## config.mk

```make
export PLATFORM = asap7
export DESIGN_NAME = riscv_mem_arb
export DESIGN_NICKNAME = d
export VERILOG_FILES = /design/src/rtl/riscv_pkg.sv /design/src/rtl/riscv_mem_arb.sv
export SDC_FILE = /design/constraint.sdc
export NUM_CORES = 1
export LEC_CHECK = 0
export BUFFER_PORTS_ARGS = -buffer_cell BUFx4_ASAP7_75t_R
export CAP_MARGIN = 20
export CORE_MARGIN = 2
export CORE_UTILIZATION = 24
export CORNER = BC
export CTS_CLUSTER_DIAMETER = 15
export DETAILED_ROUTE_END_ITERATION = 10
export PLACE_DENSITY = 0.54
export SYNTH_ARGS = -nofsm -noshare
export SYNTH_HDL_FRONTEND = slang
export SYNTH_SLANG_ARGS = --single-unit
```

## constraint.sdc

```tcl
# times in ps, capacitances in fF
create_clock -name clk -period 360 [get_ports clk]
set_input_delay 18 -clock clk [delete_from_list [all_inputs] [get_ports clk]]
set_output_delay 18 -clock clk [all_outputs]
set_load 3 [all_outputs]
```

## src/rtl/riscv_pkg.sv

```systemverilog
// Shared definitions for the RISC-V core memory subsystem.
// Response ownership encoding and arbiter defaults.
package riscv_pkg;

    localparam int STARVE_LIMIT_DEF = 4;

    typedef enum logic [1:0] {
        RESP_NONE,
        RESP_IF,
        RESP_D
    } resp_owner_e;

endpackage

```

## src/rtl/riscv_mem_arb.sv

```systemverilog
// Fetch/data arbiter onto a single-ported memory with one-cycle
// read latency, starvation guard and conflict counter.
module riscv_mem_arb
    import riscv_pkg::*;
#(
    parameter int DATA_WIDTH   = 64,
    parameter int ADDR_WIDTH   = 14,
    parameter int STARVE_LIMIT = STARVE_LIMIT_DEF
) (
    input  logic                  clk,
    input  logic                  rst_n,
    input  logic                  sft_rst,
    input  logic                  if_req,
    input  logic [ADDR_WIDTH-1:0] if_addr,
    output logic                  if_gnt,
    output logic                  if_rvalid,
    output logic [DATA_WIDTH-1:0] if_rdata,
    input  logic                  d_req,
    input  logic                  d_we,
    input  logic [ADDR_WIDTH-1:0] d_addr,
    input  logic [DATA_WIDTH-1:0] d_wdata,
    output logic                  d_gnt,
    output logic                  d_rvalid,
    output logic [DATA_WIDTH-1:0] d_rdata,
    output logic                  mem_cs,
    output logic                  mem_we,
    output logic [ADDR_WIDTH-1:0] mem_addr,
    output logic [DATA_WIDTH-1:0] mem_wdata,
    input  logic [DATA_WIDTH-1:0] mem_rdata,
    output logic [31:0]           conflict_cnt
);

    localparam int SW = $clog2(STARVE_LIMIT + 1);
    localparam logic [SW-1:0] LIM = SW'(STARVE_LIMIT);

    logic [SW-1:0]         r_starve;
    resp_owner_e           r_resp;
    resp_owner_e           w_resp_nxt;
    logic [DATA_WIDTH-1:0] r_if_hold;
    logic [DATA_WIDTH-1:0] r_d_hold;
    logic [31:0]           r_conflict;
    logic                  w_block;
    logic                  w_if_win;

    assign w_block  = !rst_n || sft_rst;
    assign w_if_win = if_req && (!d_req || (r_starve == LIM));

    always_comb begin
        if_gnt    = if_req && !w_block && w_if_win;
        d_gnt     = d_req && !w_block && !w_if_win;
        mem_cs    = if_gnt || d_gnt;
        mem_we    = d_gnt && d_we;
        mem_addr  = '0;
        mem_wdata = '0;
        if (if_gnt) begin
            mem_addr = if_addr;
        end else if (d_gnt) begin
            mem_addr  = d_addr;
            mem_wdata = d_wdata;
        end
    end

    always_ff @(posedge clk or negedge rst_n) begin
        if (!rst_n) begin
            r_starve <= '0;
        end else if (sft_rst) begin
            r_starve <= '0;
        end else if (if_req && !if_gnt) begin
            r_starve <= (r_starve == LIM) ? LIM : r_starve + 1'b1;
        end else begin
            r_starve <= '0;
        end
    end

    always_comb begin
        w_resp_nxt = RESP_NONE;
        unique case (1'b1)
            sft_rst:        w_resp_nxt = RESP_NONE;
            if_gnt:         w_resp_nxt = RESP_IF;
            (d_gnt && !d_we): w_resp_nxt = RESP_D;
            default:        w_resp_nxt = RESP_NONE;
        endcase
    end

    always_ff @(posedge clk or negedge rst_n) begin
        if (!rst_n) begin
            r_resp <= RESP_NONE;
        end else begin
            r_resp <= w_resp_nxt;
        end
    end

    // A pending response is dropped while soft reset is asserted.
    assign if_rvalid = (r_resp == RESP_IF) && !sft_rst;
    assign d_rvalid  = (r_resp == RESP_D) && !sft_rst;
    assign if_rdata  = if_rvalid ? mem_rdata : r_if_hold;
    assign d_rdata   = d_rvalid ? mem_rdata : r_d_hold;

    always_ff @(posedge clk or negedge rst_n) begin
        if (!rst_n) begin
            r_if_hold <= '0;
            r_d_hold  <= '0;
        end else if (sft_rst) begin
            r_if_hold <= '0;
            r_d_hold  <= '0;
        end else begin
            if (if_rvalid) r_if_hold <= mem_rdata;
            if (d_rvalid)  r_d_hold  <= mem_rdata;
        end
    end

    always_ff @(posedge clk or negedge rst_n) begin
        if (!rst_n) begin
            r_conflict <= '0;
        end else if (sft_rst) begin
            r_conflict <= '0;
        end else if (if_req && d_req && !(&r_conflict)) begin
            r_conflict <= r_conflict + 32'd1;
        end
    end

    assign conflict_cnt = r_conflict;

endmodule

```

==> Word-level counts from Yosys, hierarchy flattened <==
Cells that the tools add are included.
{ "op_classes": {"n_eq_ne": 3, "muxes": 14, "n_reduce_logical": 25, "add_sub_neg": 2} }
{ "op_table": {"columns": ["cell", "n"], "rows": [
  ["2-to-1 mux 64 bit", 6],
  ["2-to-1 mux 32 bit", 2],
  ["adder 32 x 1 -> 32 bit, second input constant", 1],
  ["AND reduction 32 bit", 1],
  ["2-to-1 mux 14 bit", 2],
  ["logical AND 1 bit", 12],
  ["2-to-1 mux 3 bit", 3],
  ["zero test 1 bit", 8],
  ["case mux 2 bit (2 select lines)", 1],
  ["adder 3 x 1 -> 3 bit, second input constant", 1],
  ["equality test 3 bit, second input constant", 1],
  ["logical OR 1 bit", 3],
  ["equality test 2 x 1 -> 1 bit, second input constant", 1],
  ["equality test 2 bit, second input constant", 1],
  ["nonzero test 2 bit", 1]
]} }
{ "word_totals": {"elab_cells": 49, "register_bits": 165, "out_inout_bits": 244, "inputBits": 162} }

==> Logic depth before layout (Yosys ltp) <==
Gate-level depths: netlist of the first run.
{ "logic_depth": {"ltp_word": 9, "depth_mapped": 7, "depth_no_buf": 6} }

==> Worst setup path before layout of the first run <==
OpenSTA, ideal clock, no wires.
{ "synth_timing": {"path_kind": "reg2reg", "start": "reg r_conflict[0] (netlist: conflict_cnt[0])", "end": "reg r_conflict[27] (netlist: conflict_cnt[27])", "path_buffers": 1, "stages_incl_launch_ff": 7, "required_time_ps": 344.4, "arrival_ps": 214.3, "period_less_slack_ps": 229.9, "path_slack_ps": 130.1, "setup_ps": 15.6, "cell_sequence": "DFFASRHQNx1 OR4x1 BUFx6f OR3x2 OR4x2 OR5x1 AOI211x1"} }
{ "synth_via": {"elab_chain_len": 4, "word_cells_on_any_way": 7, "cone_classes": "add/sub (1); mux (2); reduce/logical (4)"} }
{ "synth_rtl": {"columns": ["item", "line_no", "text"], "rows": [
  ["start: declaration", "riscv_mem_arb.sv:41", "logic [31:0] r_conflict;"],
  ["start signal: assignment", "riscv_mem_arb.sv:118", "r_conflict <= r_conflict + 32'd1;"],
  ["parallel branches: the longest is 4 deep, another holds adder 32 x 1 -> 32 bit", null, null]
]} }
Several ways; the timed one is not identified. The select of a mux whose other input is x is not followed.
A chain may end at the register's enable or synchronous reset.

==> Worst setup path in the final report of the first run <==
{ "layout_timing": {"start": "reg r_resp[1]", "end": "out if_rdata[33]"} }
{ "layout_via": {"elab_chain_len": 3} }
{ "layout_rtl": {"columns": ["item", "line_no", "text"], "rows": [
  ["start: declaration", "riscv_mem_arb.sv:37", "resp_owner_e r_resp;"],
  ["start signal: assignment", "riscv_mem_arb.sv:89", "r_resp <= w_resp_nxt;"],
  ["equality test 2 x 1 -> 1 bit", "riscv_mem_arb.sv:94", "assign if_rvalid = (r_resp == RESP_IF) && !sft_rst;"],
  ["logical AND 1 bit", "riscv_mem_arb.sv:94", null],
  ["2-to-1 mux 64 bit", "riscv_mem_arb.sv:96", "assign if_rdata = if_rvalid ? mem_rdata : r_if_hold;"],
  ["end: declaration", "riscv_mem_arb.sv:17", "output logic [DATA_WIDTH-1:0] if_rdata,"]
]} }
No other way between the ends.

==> load_flow_metrics.sql, run 1 <==
INSERT INTO impl_metrics (metric_group, metric, value, unit) VALUES
('logic_synthesis', 'synthMostInstantiatedCell', 'AND2x2', ''),
('route', 'detailroute.wirelength.m3', '1.80', 'mm'),
('placement', 'detailedPlacementHpwl', '3.27', 'mm'),
('route', 'initialDrtViolationCount', '241', ''),
('clock_network', 'hold_buffers', '120', ''),
('power_and_ir_drop', 'pwr_density_cell', '7790', 'nW/um^2'),
('finish', 'n_antenna_cell', '0', ''),
('worst_setup_path', 'cp.arrival', '327', 'ps'),
('worst_setup_path', 'crit_required', '342', 'ps'),
('logic_synthesis', 'synth.top_cells.by_area', 'DFFASRHQNx1, AND2x2, OA21x2', ''),
('sta', 'timing_hold_violations_final', '0', ''),
('route', 'via_count', '10900', ''),
('power_and_ir_drop', 'vdd_ir_drop_max', '3450', 'uV'),
('worst_hold_path', 'hold-path-cell-count', '4', ''),
('placement', 'gpl.final_weighted_congestion', '0.569', ''),
('sta', 'max_transition_margin', '42.4', '%'),
('floorplan', 'pin_count', '406', ''),
('worst_setup_path', 'bufs_and_invs_on_worst_path', '3', ''),
('route', 'detail_route.wirelength.m2', '1.60', 'mm'),
('clock_network', 'post_cts.resized_instances', '0', ''),
('logic_synthesis', 'ys_top_cells_by_count', 'AND2x2, DFFASRHQNx1, OA21x2', ''),
('worst_setup_path', 'timing.setup.critical_path_class', 'flip-flop to output port', ''),
('worst_hold_path', 'worstHoldEndpoint', 'r_d_hold[40]', ''),
('sta', 'final_critical_period', '345', 'ps'),
('placement', 'portBuffers', '405', ''),
('finish', 'final_layout_size_suffix_gt1_share', '60.7', '%'),
('worst_setup_path', 'reg2reg_setup_slack', '83', 'ps'),
('sta', 'setup_tns', '0', 'ps'),
('logic_synthesis', 'mappedNetlistArea', '127', 'sq um'),
('worst_hold_path', 'timing.hold.worst.class', 'input port to flip-flop', ''),
('worst_setup_path', 'cp-end-kind', 'output port', ''),
('worst_setup_path', 'cpPeakStageDelay', '53', 'ps'),
('route', 'number_of_drc_violations_after_detailed_routing', '0', ''),
('clock_network', 'clock_buffer_count_from_cts', '17', ''),
('global_route', 'grt_start_max_net_pins', '151', ''),
('clock_network', 'clock_tree.htree_level_count', '4', ''),
('logic_synthesis', 'yosys_warnings', '1', ''),
('sta', 'skew', '6.06', 'ps'),
('route', 'detailedRoute.firstPassIterationCount', '4', ''),
('finish', 'finalNetCount', '1702', ''),
('floorplan', 'die_area', '731', 'sq um'),
('worst_setup_path', 'cp_slowest_cell', 'OR3x4', ''),
('worst_setup_path', 'crit_chain', 'INVx1, OR3x4, BUFx6f, NAND2x1, OA21x2, BUFx4', ''),
('sta', 'final_max_tran_viols', '0', ''),
('sta', 'tightest_slew', '184', 'ps'),
('route', 'route.detailed.vias_per_inst', '6.31', ''),
('run', 'max_cap_violations', '0', ''),
('finish', 'finish.instance_area', '195', 'sq um'),
('floorplan', 'chipHeight', '27.0', 'microns'),
('route', 'drtAntennaViolNets', '0', ''),
('global_route', 'first_pass_grt_wire_length', '6.34', 'mm'),
('floorplan', 'core.rowCount', '84', ''),
('route', 'wl_m4', '660', 'microns'),
('clock_network', 'source_to_sink_clock_delay_at_the_later_pin_of_the_worst_skew_pair', '64', 'ps'),
('sta', 'clock.fmax', '2.90', 'GHz'),
('power_and_ir_drop', 'p_leak', '113', 'nW'),
('finish', 'post-route-util', '37.4', '%'),
('run_status', 'run_status', 'finished clean', ''),
('logic_synthesis', 'postSynth.asyncResetShare', '100', '%'),
('worst_setup_path', 'critical-path-top-delay-family', 'buffers and inverters', ''),
('clock_network', 'cts-root-buf', 'BUFx8', ''),
('logic_synthesis', 'cell_count_after_synthesis', '871', ''),
('route', 'detail_route.wl_per_cell', '2.52', 'microns'),
('logic_synthesis', 'avgSynthCellArea', '0.146', 'sq um'),
('finish', 'syn2layout_area_growth', '52.7', '%'),
('worst_setup_path', 'nature_of_the_critical_path_startpoint', 'flip-flop', ''),
('logic_synthesis', 'netlist.top_cell.by_area', 'DFFASRHQNx1', ''),
('global_route', 'global_route.usage.total', '7.06', '%'),
('placement', 'placed_cells_incl_taps', '1559', ''),
('placement', 'dpl_cell_area', '178', 'sq um'),
('sta', 'rsz0062_at_grt', 'false', '');
-- per-layer routing --
layer  share of wire, %  vias to the layer above  GRT usage, %
M1                    -                     4019             -
M2                   37                     5808          14.6
M3                   42                      777          12.1
M4                   15                      245          5.54
M5                  6.3                        6          2.93
M6                    0                        0             0
M7                    0                        -             0
-- tightest hold or removal path: stages --
cell and delay, ps:
BUFx2 11, BUFx4 17, OA21x2 17, AND2x2 13
-- metrics by stage --
step | setup slack, ps | total power, mW
3_5_place_dp | 104 | 0.694
2_1_floorplan | 130 | 0.550
5_1_grt | 2.91 | 1.57
3_3_place_gp | 103 | 0.694
6_report | 14.8 | 1.52
4_1_cts | 48.6 | 1.53
-- layout make-up --
type | instances | area (sq um) | share of cell area (%)
Clock buffer | 19 | 5.61 | 2.88
Inverter | 44 | 1.94 | 0.997
Multi-Input combinational cell | 597 | 58.2 | 29.9
Sequential cell | 165 | 62.5 | 32.1
Tie cell | 165 | 7.22 | 3.71
Clock inverter | 13 | 1.37 | 0.704
Timing Repair Buffer | 550 | 52.8 | 27.1
Tap cell | 168 | 4.90 | 2.52
-- flip-flops by register name, indices dropped and copies added, names as in the netlist --
| register | count |
|---|---|
| r_resp | 2 |
| r_if_hold | 64 |
| conflict_cnt | 32 |
| r_starve | 3 |
| r_d_hold | 64 |
-- worst max-delay path by stage --
stage                    startpoint  slack, ps  depth (start not counted)                to
finish                    r_resp[1]         15                          6      if_rdata[33]
CTS                       r_resp[1]         49                          6      if_rdata[33]
global route              r_resp[1]          3                          6      if_rdata[34]
floorplan           conflict_cnt[0]        130                          6  conflict_cnt[27]
detailed placement          sft_rst        104                          6      if_rdata[33]
global placement            sft_rst        103                          6      if_rdata[33]
-- power by group --
group	switching, mW	total [mW]	leakage [nW]	internal [mW]
clock network	0.329	0.799	6.51	0.471
logic	0.139	0.307	89.9	0.167
registers	0.00646	0.409	16.5	0.403
-- kinds of logic after synthesis --
logic type	Yosys count	share of synthesized area, %
compound gates	190	16.7
flops	165	49.1
simple gates	405	28.7
other cells	1	0.0343
xor+xnor	2	0.252
buf+inv	108	5.27
-- layout by cell type, fill, tap and decap left out, drive strengths merged, types with 9 or more instances in the layout --
cell,n
DFFASRHQN,165
AO22,14
AND2,197
OR3,22
BUF,569
OA21,135
NAND2,131
INV,56
OR4,21
OA211,12
TIEHI,165
AOI211,9
Note: power is estimated with default switching activity, not from simulation.
==> run 2: changes to the inputs <==
CORE_UTILIZATION = 25   (was 24)
PLACE_DENSITY = 0.55   (was 0.54)
==> load_flow_metrics.sql, run 2 (same netlist as run 1, synthesis figures left out) <==
INSERT INTO impl_metrics (metric_group, metric, value, unit) VALUES
('floorplan', 'floorplan.initialDensity', '25.3', '%'),
('finish', 'most_used_cells_in_the_layout_excluding_fill_and_tap_cells', 'BUFx4, AND2x2, BUFx2, DFFASRHQNx1, TIEHIx1', ''),
('floorplan', 'chipHeight', '26.6', 'microns'),
('global_route', 'global_route.usage.total', '7.29', '%'),
('clock_network', 'path_clk_slew', '12', 'ps'),
('clock_network', 'cts_num_sinks', '165', ''),
('finish', 'most_common_library_cell_in_the_layout_ignoring_fill_and_taps', 'BUFx4', ''),
('placement', 'gpl.final_weighted_congestion', '0.564', ''),
('worst_setup_path', 'timing.setup.critical_path_class', 'flip-flop to output port', ''),
('clock_network', 'clock_tree.htree_level_count', '4', ''),
('sta', 'final_max_tran_viols', '0', ''),
('route', 'number_of_drc_violations_after_detailed_routing', '0', ''),
('finish', 'layout.filler_cells', '2396', ''),
('power_and_ir_drop', 'p_int', '1.11', 'mW'),
('floorplan', 'coreArea', '505', 'sq um'),
('clock_network', 'clock_buffer_count_from_cts', '17', ''),
('sta', 'final_critical_period', '345', 'ps'),
('power_and_ir_drop', 'combPwrFrac', '20.3', '%'),
('finish', 'n_antenna_cell', '0', ''),
('global_route', 'grt.overflow.total', '0', ''),
('route', 'drtAntennaViolNets', '0', ''),
('route', 'detailedRoute.firstPassIterationCount', '4', ''),
('finish', 'final_layout_size_suffix_gt1_share', '61.8', '%'),
('worst_setup_path', 'crit_path_max_fanout', '44', ''),
('floorplan', 'pin_count', '406', ''),
('route', 'finalWirelength', '4.30', 'mm'),
('sta', 'setup_tns', '0', 'ps'),
('route', 'initialDrtViolationCount', '202', ''),
('power_and_ir_drop', 'vdd_ir_drop_max', '3790', 'uV'),
('sta', 'timing_hold_violations_final', '0', ''),
('route', 'detail_route.wl_per_cell', '2.44', 'microns'),
('route', 'via_count', '11000', ''),
('sta', 'tightest_slew', '279', 'ps'),
('sta', 'timing.final.setup_violations', '0', ''),
('placement', 'detailedPlacementHpwl', '3.23', 'mm'),
('floorplan', 'floorplan.die.width', '26.6', 'microns'),
('finish', 'syn2layout_area_growth', '55.0', '%'),
('finish', 'finish.cell_count_without_fillers', '1764', ''),
('power_and_ir_drop', 'pwr-share-seq', '26.2', '%'),
('clock_network', 'source_to_sink_clock_delay_at_the_later_pin_of_the_worst_skew_pair', '75', 'ps'),
('power_and_ir_drop', 'p_leak', '115', 'nW'),
('global_route', 'grt_start_max_net_pins', '87', ''),
('sta', 'rsz0062_at_grt', 'false', ''),
('worst_setup_path', 'crit_required', '342', 'ps'),
('worst_setup_path', 'cp-end-kind', 'output port', ''),
('clock_network', 'cts-root-buf', 'BUFx8', ''),
('clock_network', 'tritoncts_clock_tree', 'built', ''),
('worst_setup_path', 'cp.arrival', '327', 'ps'),
('route', 'route.detailed.vias_per_inst', '6.24', ''),
('power_and_ir_drop', 'pwr_density_cell', '7890', 'nW/um^2'),
('global_route', 'first_pass_grt_wire_length', '6.31', 'mm'),
('sta', 'hold_slack', '3.37', 'ps'),
('sta', 'max_transition_margin', '12.8', '%'),
('clock_network', 'cts_setup_buffers', '0', ''),
('global_route', 'first_global_vias', '10100', ''),
('power_and_ir_drop', 'switchingPower', '0.450', 'mW'),
('placement', 'placed_cells_incl_taps', '1557', ''),
('worst_hold_path', 'timing.hold.worst.class', 'input port to flip-flop', ''),
('power_and_ir_drop', 'p_clk_share', '53.5', '%'),
('sta', 'skew', '24.8', 'ps'),
('sta', 'clock.fmax', '2.90', 'GHz'),
('run_status', 'run_status', 'finished clean', ''),
('floorplan', 'core.rowCount', '83', ''),
('clock_network', 'max-clock-path-buffers', '2', ''),
('worst_setup_path', 'nature_of_the_critical_path_startpoint', 'flip-flop', ''),
('placement', 'portBuffers', '405', ''),
('sta', 'final.period_utilization', '95.8', '%'),
('power_and_ir_drop', 'power.switching_fraction', '28.8', '%'),
('floorplan', 'die_area', '706', 'sq um'),
('run', 'max_cap_violations', '0', ''),
('worst_setup_path', 'reg2reg_setup_slack', '77', 'ps'),
('finish', 'finalNetCount', '1748', '');
[run 2: layout make-up]
type,count,area [sq um],area share (%)
Timing Repair Buffer,596,55.9,28.3
Multi-Input combinational cell,597,58.2,29.5
Clock inverter,6,0.496,0.251
Inverter,44,1.94,0.981
Tap cell,166,4.84,2.45
Tie cell,165,7.22,3.65
Clock buffer,25,6.47,3.28
Sequential cell,165,62.5,31.7
[run 2: final timing paths]
kind / start / endpoint / cells after the start
min: if_req / r_starve[2] / 5
max reg2reg: r_resp[1] / r_if_hold[6] / 6
max: r_resp[1] / if_rdata[6] / 6
min reg2reg: conflict_cnt[11] / conflict_cnt[11] / 1
min in group asynchronous: rst_n / conflict_cnt[3] / 5
max in group asynchronous: rst_n / r_d_hold[50] / 5
[run 2: timing repair]
action / CTS / global route
hold endpoints to repair: 170 / 79
gates resized for setup: 0 / 3
endpoints found under the setup margin: 0 / 11
hold buffers: 117 / 59
[run 2: worst max-delay path, cell delays in order, from the launching register on]
cell and delay, ps:
DFFASRHQNx1 42, INVx1 7, OR3x4 53, BUFx12f 38
NAND2x1 15, OA21x2 19, BUFx4 20
[run 2: routing by layer]
layer	routed length [microns]	up-vias	GRT usage (%)
M1	-	4110	-
M4	599	264	5.39
M7	0	-	0
M2	1530	5887	14.5
M3	1830	731	12.7
M6	2	4	0.0433
M5	339	4	3.69
[run 2: metrics by stage]
step	worst slack [ps]	total power [mW]	cell area [sq um]	utilization [%]
final	15.1	1.56	198	39.2
after global routing	1.80	1.62	198	39.2
after CTS	41.6	1.55	193	38.3
after detailed placement	98.6	0.692	178	35.2
after global placement	99.3	0.692	178	35.2
after floorplan	130	0.550	135	-
[run 2: power by group through the flow]
stage          combinational [mW]  sequential, mW  clock (mW)
3_3_place_gp                0.274           0.418           0
3_5_place_dp                0.274           0.418           0
6_report                    0.316           0.409       0.833
2_1_floorplan               0.133           0.417           0
4_1_cts                     0.304           0.410       0.838
5_1_grt                     0.331           0.409       0.875
==> run 3: changes to the inputs <==
CAP_MARGIN = 10   (was 20)
CTS_CLUSTER_SIZE = 12   (was not set)
clock period = 400 ps   (was 360 ps; I/O delays follow)
==> load_flow_metrics.sql, run 3 (same netlist as run 1, synthesis figures left out) <==
INSERT INTO impl_metrics (metric_group, metric, value, unit) VALUES
('power_and_ir_drop', 'combPwrFrac', '19.2', '%'),
('finish', 'n_antenna_cell', '0', ''),
('floorplan', 'floorplan.initialDensity', '25.3', '%'),
('sta', 'skew', '8.27', 'ps'),
('worst_setup_path', 'crit_path_max_fanout', '81', ''),
('global_route', 'grt_start_max_net_pins', '151', ''),
('sta', 'setup_tns', '0', 'ps'),
('route', 'detailedRoute.firstPassIterationCount', '4', ''),
('route', 'wl_m4', '642', 'microns'),
('power_and_ir_drop', 'switchingPower', '0.422', 'mW'),
('floorplan', 'chipHeight', '26.6', 'microns'),
('sta', 'final_critical_period', '339', 'ps'),
('worst_setup_path', 'crit_required', '380', 'ps'),
('worst_hold_path', 'timing.hold.worst.class', 'input port to flip-flop', ''),
('power_and_ir_drop', 'pwr_density_cell', '7320', 'nW/um^2'),
('finish', 'finish.cell_count_without_fillers', '1706', ''),
('finish', 'most_common_library_cell_in_the_layout_ignoring_fill_and_taps', 'BUFx4', ''),
('finish', 'most_used_cells_in_the_layout_excluding_fill_and_tap_cells', 'BUFx4, AND2x2, DFFASRHQNx1, TIEHIx1, OA21x2', ''),
('worst_setup_path', 'crit_chain', 'INVx1, AND3x1, OAI21x1, AND4x1, BUFx3, AO22x1, BUFx4', ''),
('worst_setup_path', 'worst_reg_to_reg_cells', '6', ''),
('worst_setup_path', 'cp_slowest_cell', 'AO22x1', ''),
('worst_setup_path', 'bufs_and_invs_on_worst_path', '3', ''),
('floorplan', 'die_area', '706', 'sq um'),
('finish', 'final_layout_size_suffix_gt1_share', '60.4', '%'),
('power_and_ir_drop', 'p_leak', '112', 'nW'),
('worst_setup_path', 'path_depth', '7', ''),
('worst_setup_path', 'startpoint_of_the_worst_setup_timing_path', 'r_starve[2]', ''),
('placement', 'detailedPlacementHpwl', '3.24', 'mm'),
('route', 'number_of_drc_violations_after_detailed_routing', '0', ''),
('route', 'finalWirelength', '4.28', 'mm'),
('route', 'detailroute.wirelength.m3', '1.77', 'mm'),
('route', 'via_count', '10800', ''),
('sta', 'final.setup.worst_slack', '60.8', 'ps'),
('worst_setup_path', 'cp.arrival', '319', 'ps'),
('sta', 'tightest_slew', '527', 'ps'),
('sta', 'timing_hold_violations_final', '0', ''),
('placement', 'portBuffers', '405', ''),
('worst_setup_path', 'nature_of_the_critical_path_startpoint', 'flip-flop', ''),
('worst_hold_path', 'hold_path_startpoint', 'mem_rdata[59]', ''),
('global_route', 'first_pass_grt_wire_length', '6.22', 'mm'),
('clock_network', 'post_cts.resized_instances', '0', ''),
('worst_setup_path', 'critical-path-top-delay-family', 'buffers and inverters', ''),
('sta', 'max_transition_margin', '-64.7', '%'),
('clock_network', 'tritoncts_clock_tree', 'built', ''),
('power_and_ir_drop', 'power.switching_fraction', '29.8', '%'),
('clock_network', 'source_to_sink_clock_delay_at_the_later_pin_of_the_worst_skew_pair', '61', 'ps'),
('clock_network', 'cts_num_sinks', '165', ''),
('sta', 'hold_slack', '1.12', 'ps'),
('sta', 'timing.final.setup_violations', '0', ''),
('global_route', 'global_route.usage.total', '7.19', '%'),
('power_and_ir_drop', 'vdd_ir_drop_max', '3430', 'uV'),
('finish', 'finalNetCount', '1689', ''),
('placement', 'dp_slack', '134', 'ps'),
('worst_setup_path', 'cp-end-kind', 'output port', ''),
('power_and_ir_drop', 'pwr-share-seq', '26.0', '%'),
('worst_hold_path', 'hold-path-cell-count', '4', ''),
('placement', 'gpl.final_weighted_congestion', '0.565', ''),
('worst_setup_path', 'timing.setup.critical_path_class', 'flip-flop to output port', ''),
('clock_network', 'cts-root-buf', 'BUFx8', ''),
('clock_network', 'cts_setup_buffers', '0', ''),
('power_and_ir_drop', 'p_int', '0.996', 'mW'),
('floorplan', 'pin_count', '406', ''),
('run', 'max_cap_violations', '0', ''),
('power_and_ir_drop', 'p_clk_share', '54.8', '%'),
('run_status', 'failed_checks', 'max-slew violations', ''),
('route', 'initialDrtViolationCount', '251', ''),
('placement', 'placed_cells_incl_taps', '1554', ''),
('sta', 'final.period_utilization', '84.8', '%'),
('global_route', 'first_global_vias', '9888', ''),
('worst_setup_path', 'worst_r2r_startpoint', 'r_resp[1]', ''),
('clock_network', 'clock_buffer_count_from_cts', '17', ''),
('finish', 'syn2layout_area_growth', '52.0', '%'),
('sta', 'final_max_tran_viols', '93', ''),
('sta', 'clock.fmax', '2.95', 'GHz'),
('route', 'drtAntennaViolNets', '0', ''),
('route', 'route.detailed.vias_per_inst', '6.31', ''),
('clock_network', 'max-clock-path-buffers', '2', ''),
('run_status', 'run_status', 'finished, violations left', ''),
('floorplan', 'core.rowCount', '83', ''),
('floorplan', 'coreArea', '505', 'sq um'),
('route', 'detail_route.wirelength.m2', '1.53', 'mm'),
('power_and_ir_drop', 'total_power', '1.42', 'mW'),
('sta', 'rsz0062_at_grt', 'false', ''),
('clock_network', 'clock_tree.htree_level_count', '4', ''),
('worst_setup_path', 'cpPeakStageDelay', '50', 'ps'),
('route', 'detail_route.wl_per_cell', '2.51', 'microns'),
('global_route', 'grt.overflow.total', '0', ''),
('clock_network', 'path_clk_slew', '11', 'ps'),
('floorplan', 'floorplan.die.width', '26.6', 'microns');
-- run 3: cell count changes in the layout (fill, tap and decap cells not counted), sizes merged --
cell	delta
BUF	-62
CKINVDC	+1
INV	+3
-- run 3: path summary, 6_finish.rpt --
kind,slack [ps],to
setup / recovery,61,mem_addr[5]
hold / removal,1,r_if_hold[59]
setup reg to reg,135,r_if_hold[34]
hold reg to reg,47,conflict_cnt[11]
max in group asynchronous,326,r_d_hold[50]
min in group asynchronous,7,r_d_hold[60]
-- run 3: area by class of cell --
type	count	area (sq um)
clock buffer	22	6.47
fill	2418	311
timing repair buffer	537	51.4
tie	165	7.22
tap	166	4.84
sequential	165	62.5
clock inverter	10	1.17
inverter	44	1.94
multi-input combinational	597	58.2
-- run 3: worst reg2reg max path, stage by stage, from the launching register on --
cell and delay, ps:
DFFASRHQNx1 42, INVx1 7, OR3x4 57, BUFx6f 82
NAND2x1 20, OA21x2 19, AND2x2 16
-- run 3: power groups by stage --
stage | registers, mW | clock network (mW) | logic, mW
floorplan | 0.376 | 0 | 0.119
global placement | 0.376 | 0 | 0.247
detailed placement | 0.376 | 0 | 0.247
CTS | 0.368 | 0.790 | 0.271
global route | 0.368 | 0.813 | 0.285
finish | 0.368 | 0.777 | 0.273
-- run 3: per-stage QoR --
step / utilization, % / cell area, sq um
final: 38.4 / 194
after global routing: 38.4 / 194
after CTS: 38.1 / 192
after detailed placement: 35.2 / 177
after global placement: 35.2 / 177
after floorplan: - / 135
-- run 3: layer usage --
metal  track usage (%)  vias up  part of all wire, %
M1                   -     3993                    -
M2                14.5     5759                   36
M3                12.2      746                   41
M4                5.66      258                   15
M5                3.60        2                  7.9
M6              0.0260        0                0.023
M7                   0        -                    0
-- run 3: what timing repair did --
action,4_1_cts,5_1_grt
endpoints found under the setup margin,0,0
hold buffers,102,18
hold endpoints to repair,188,22
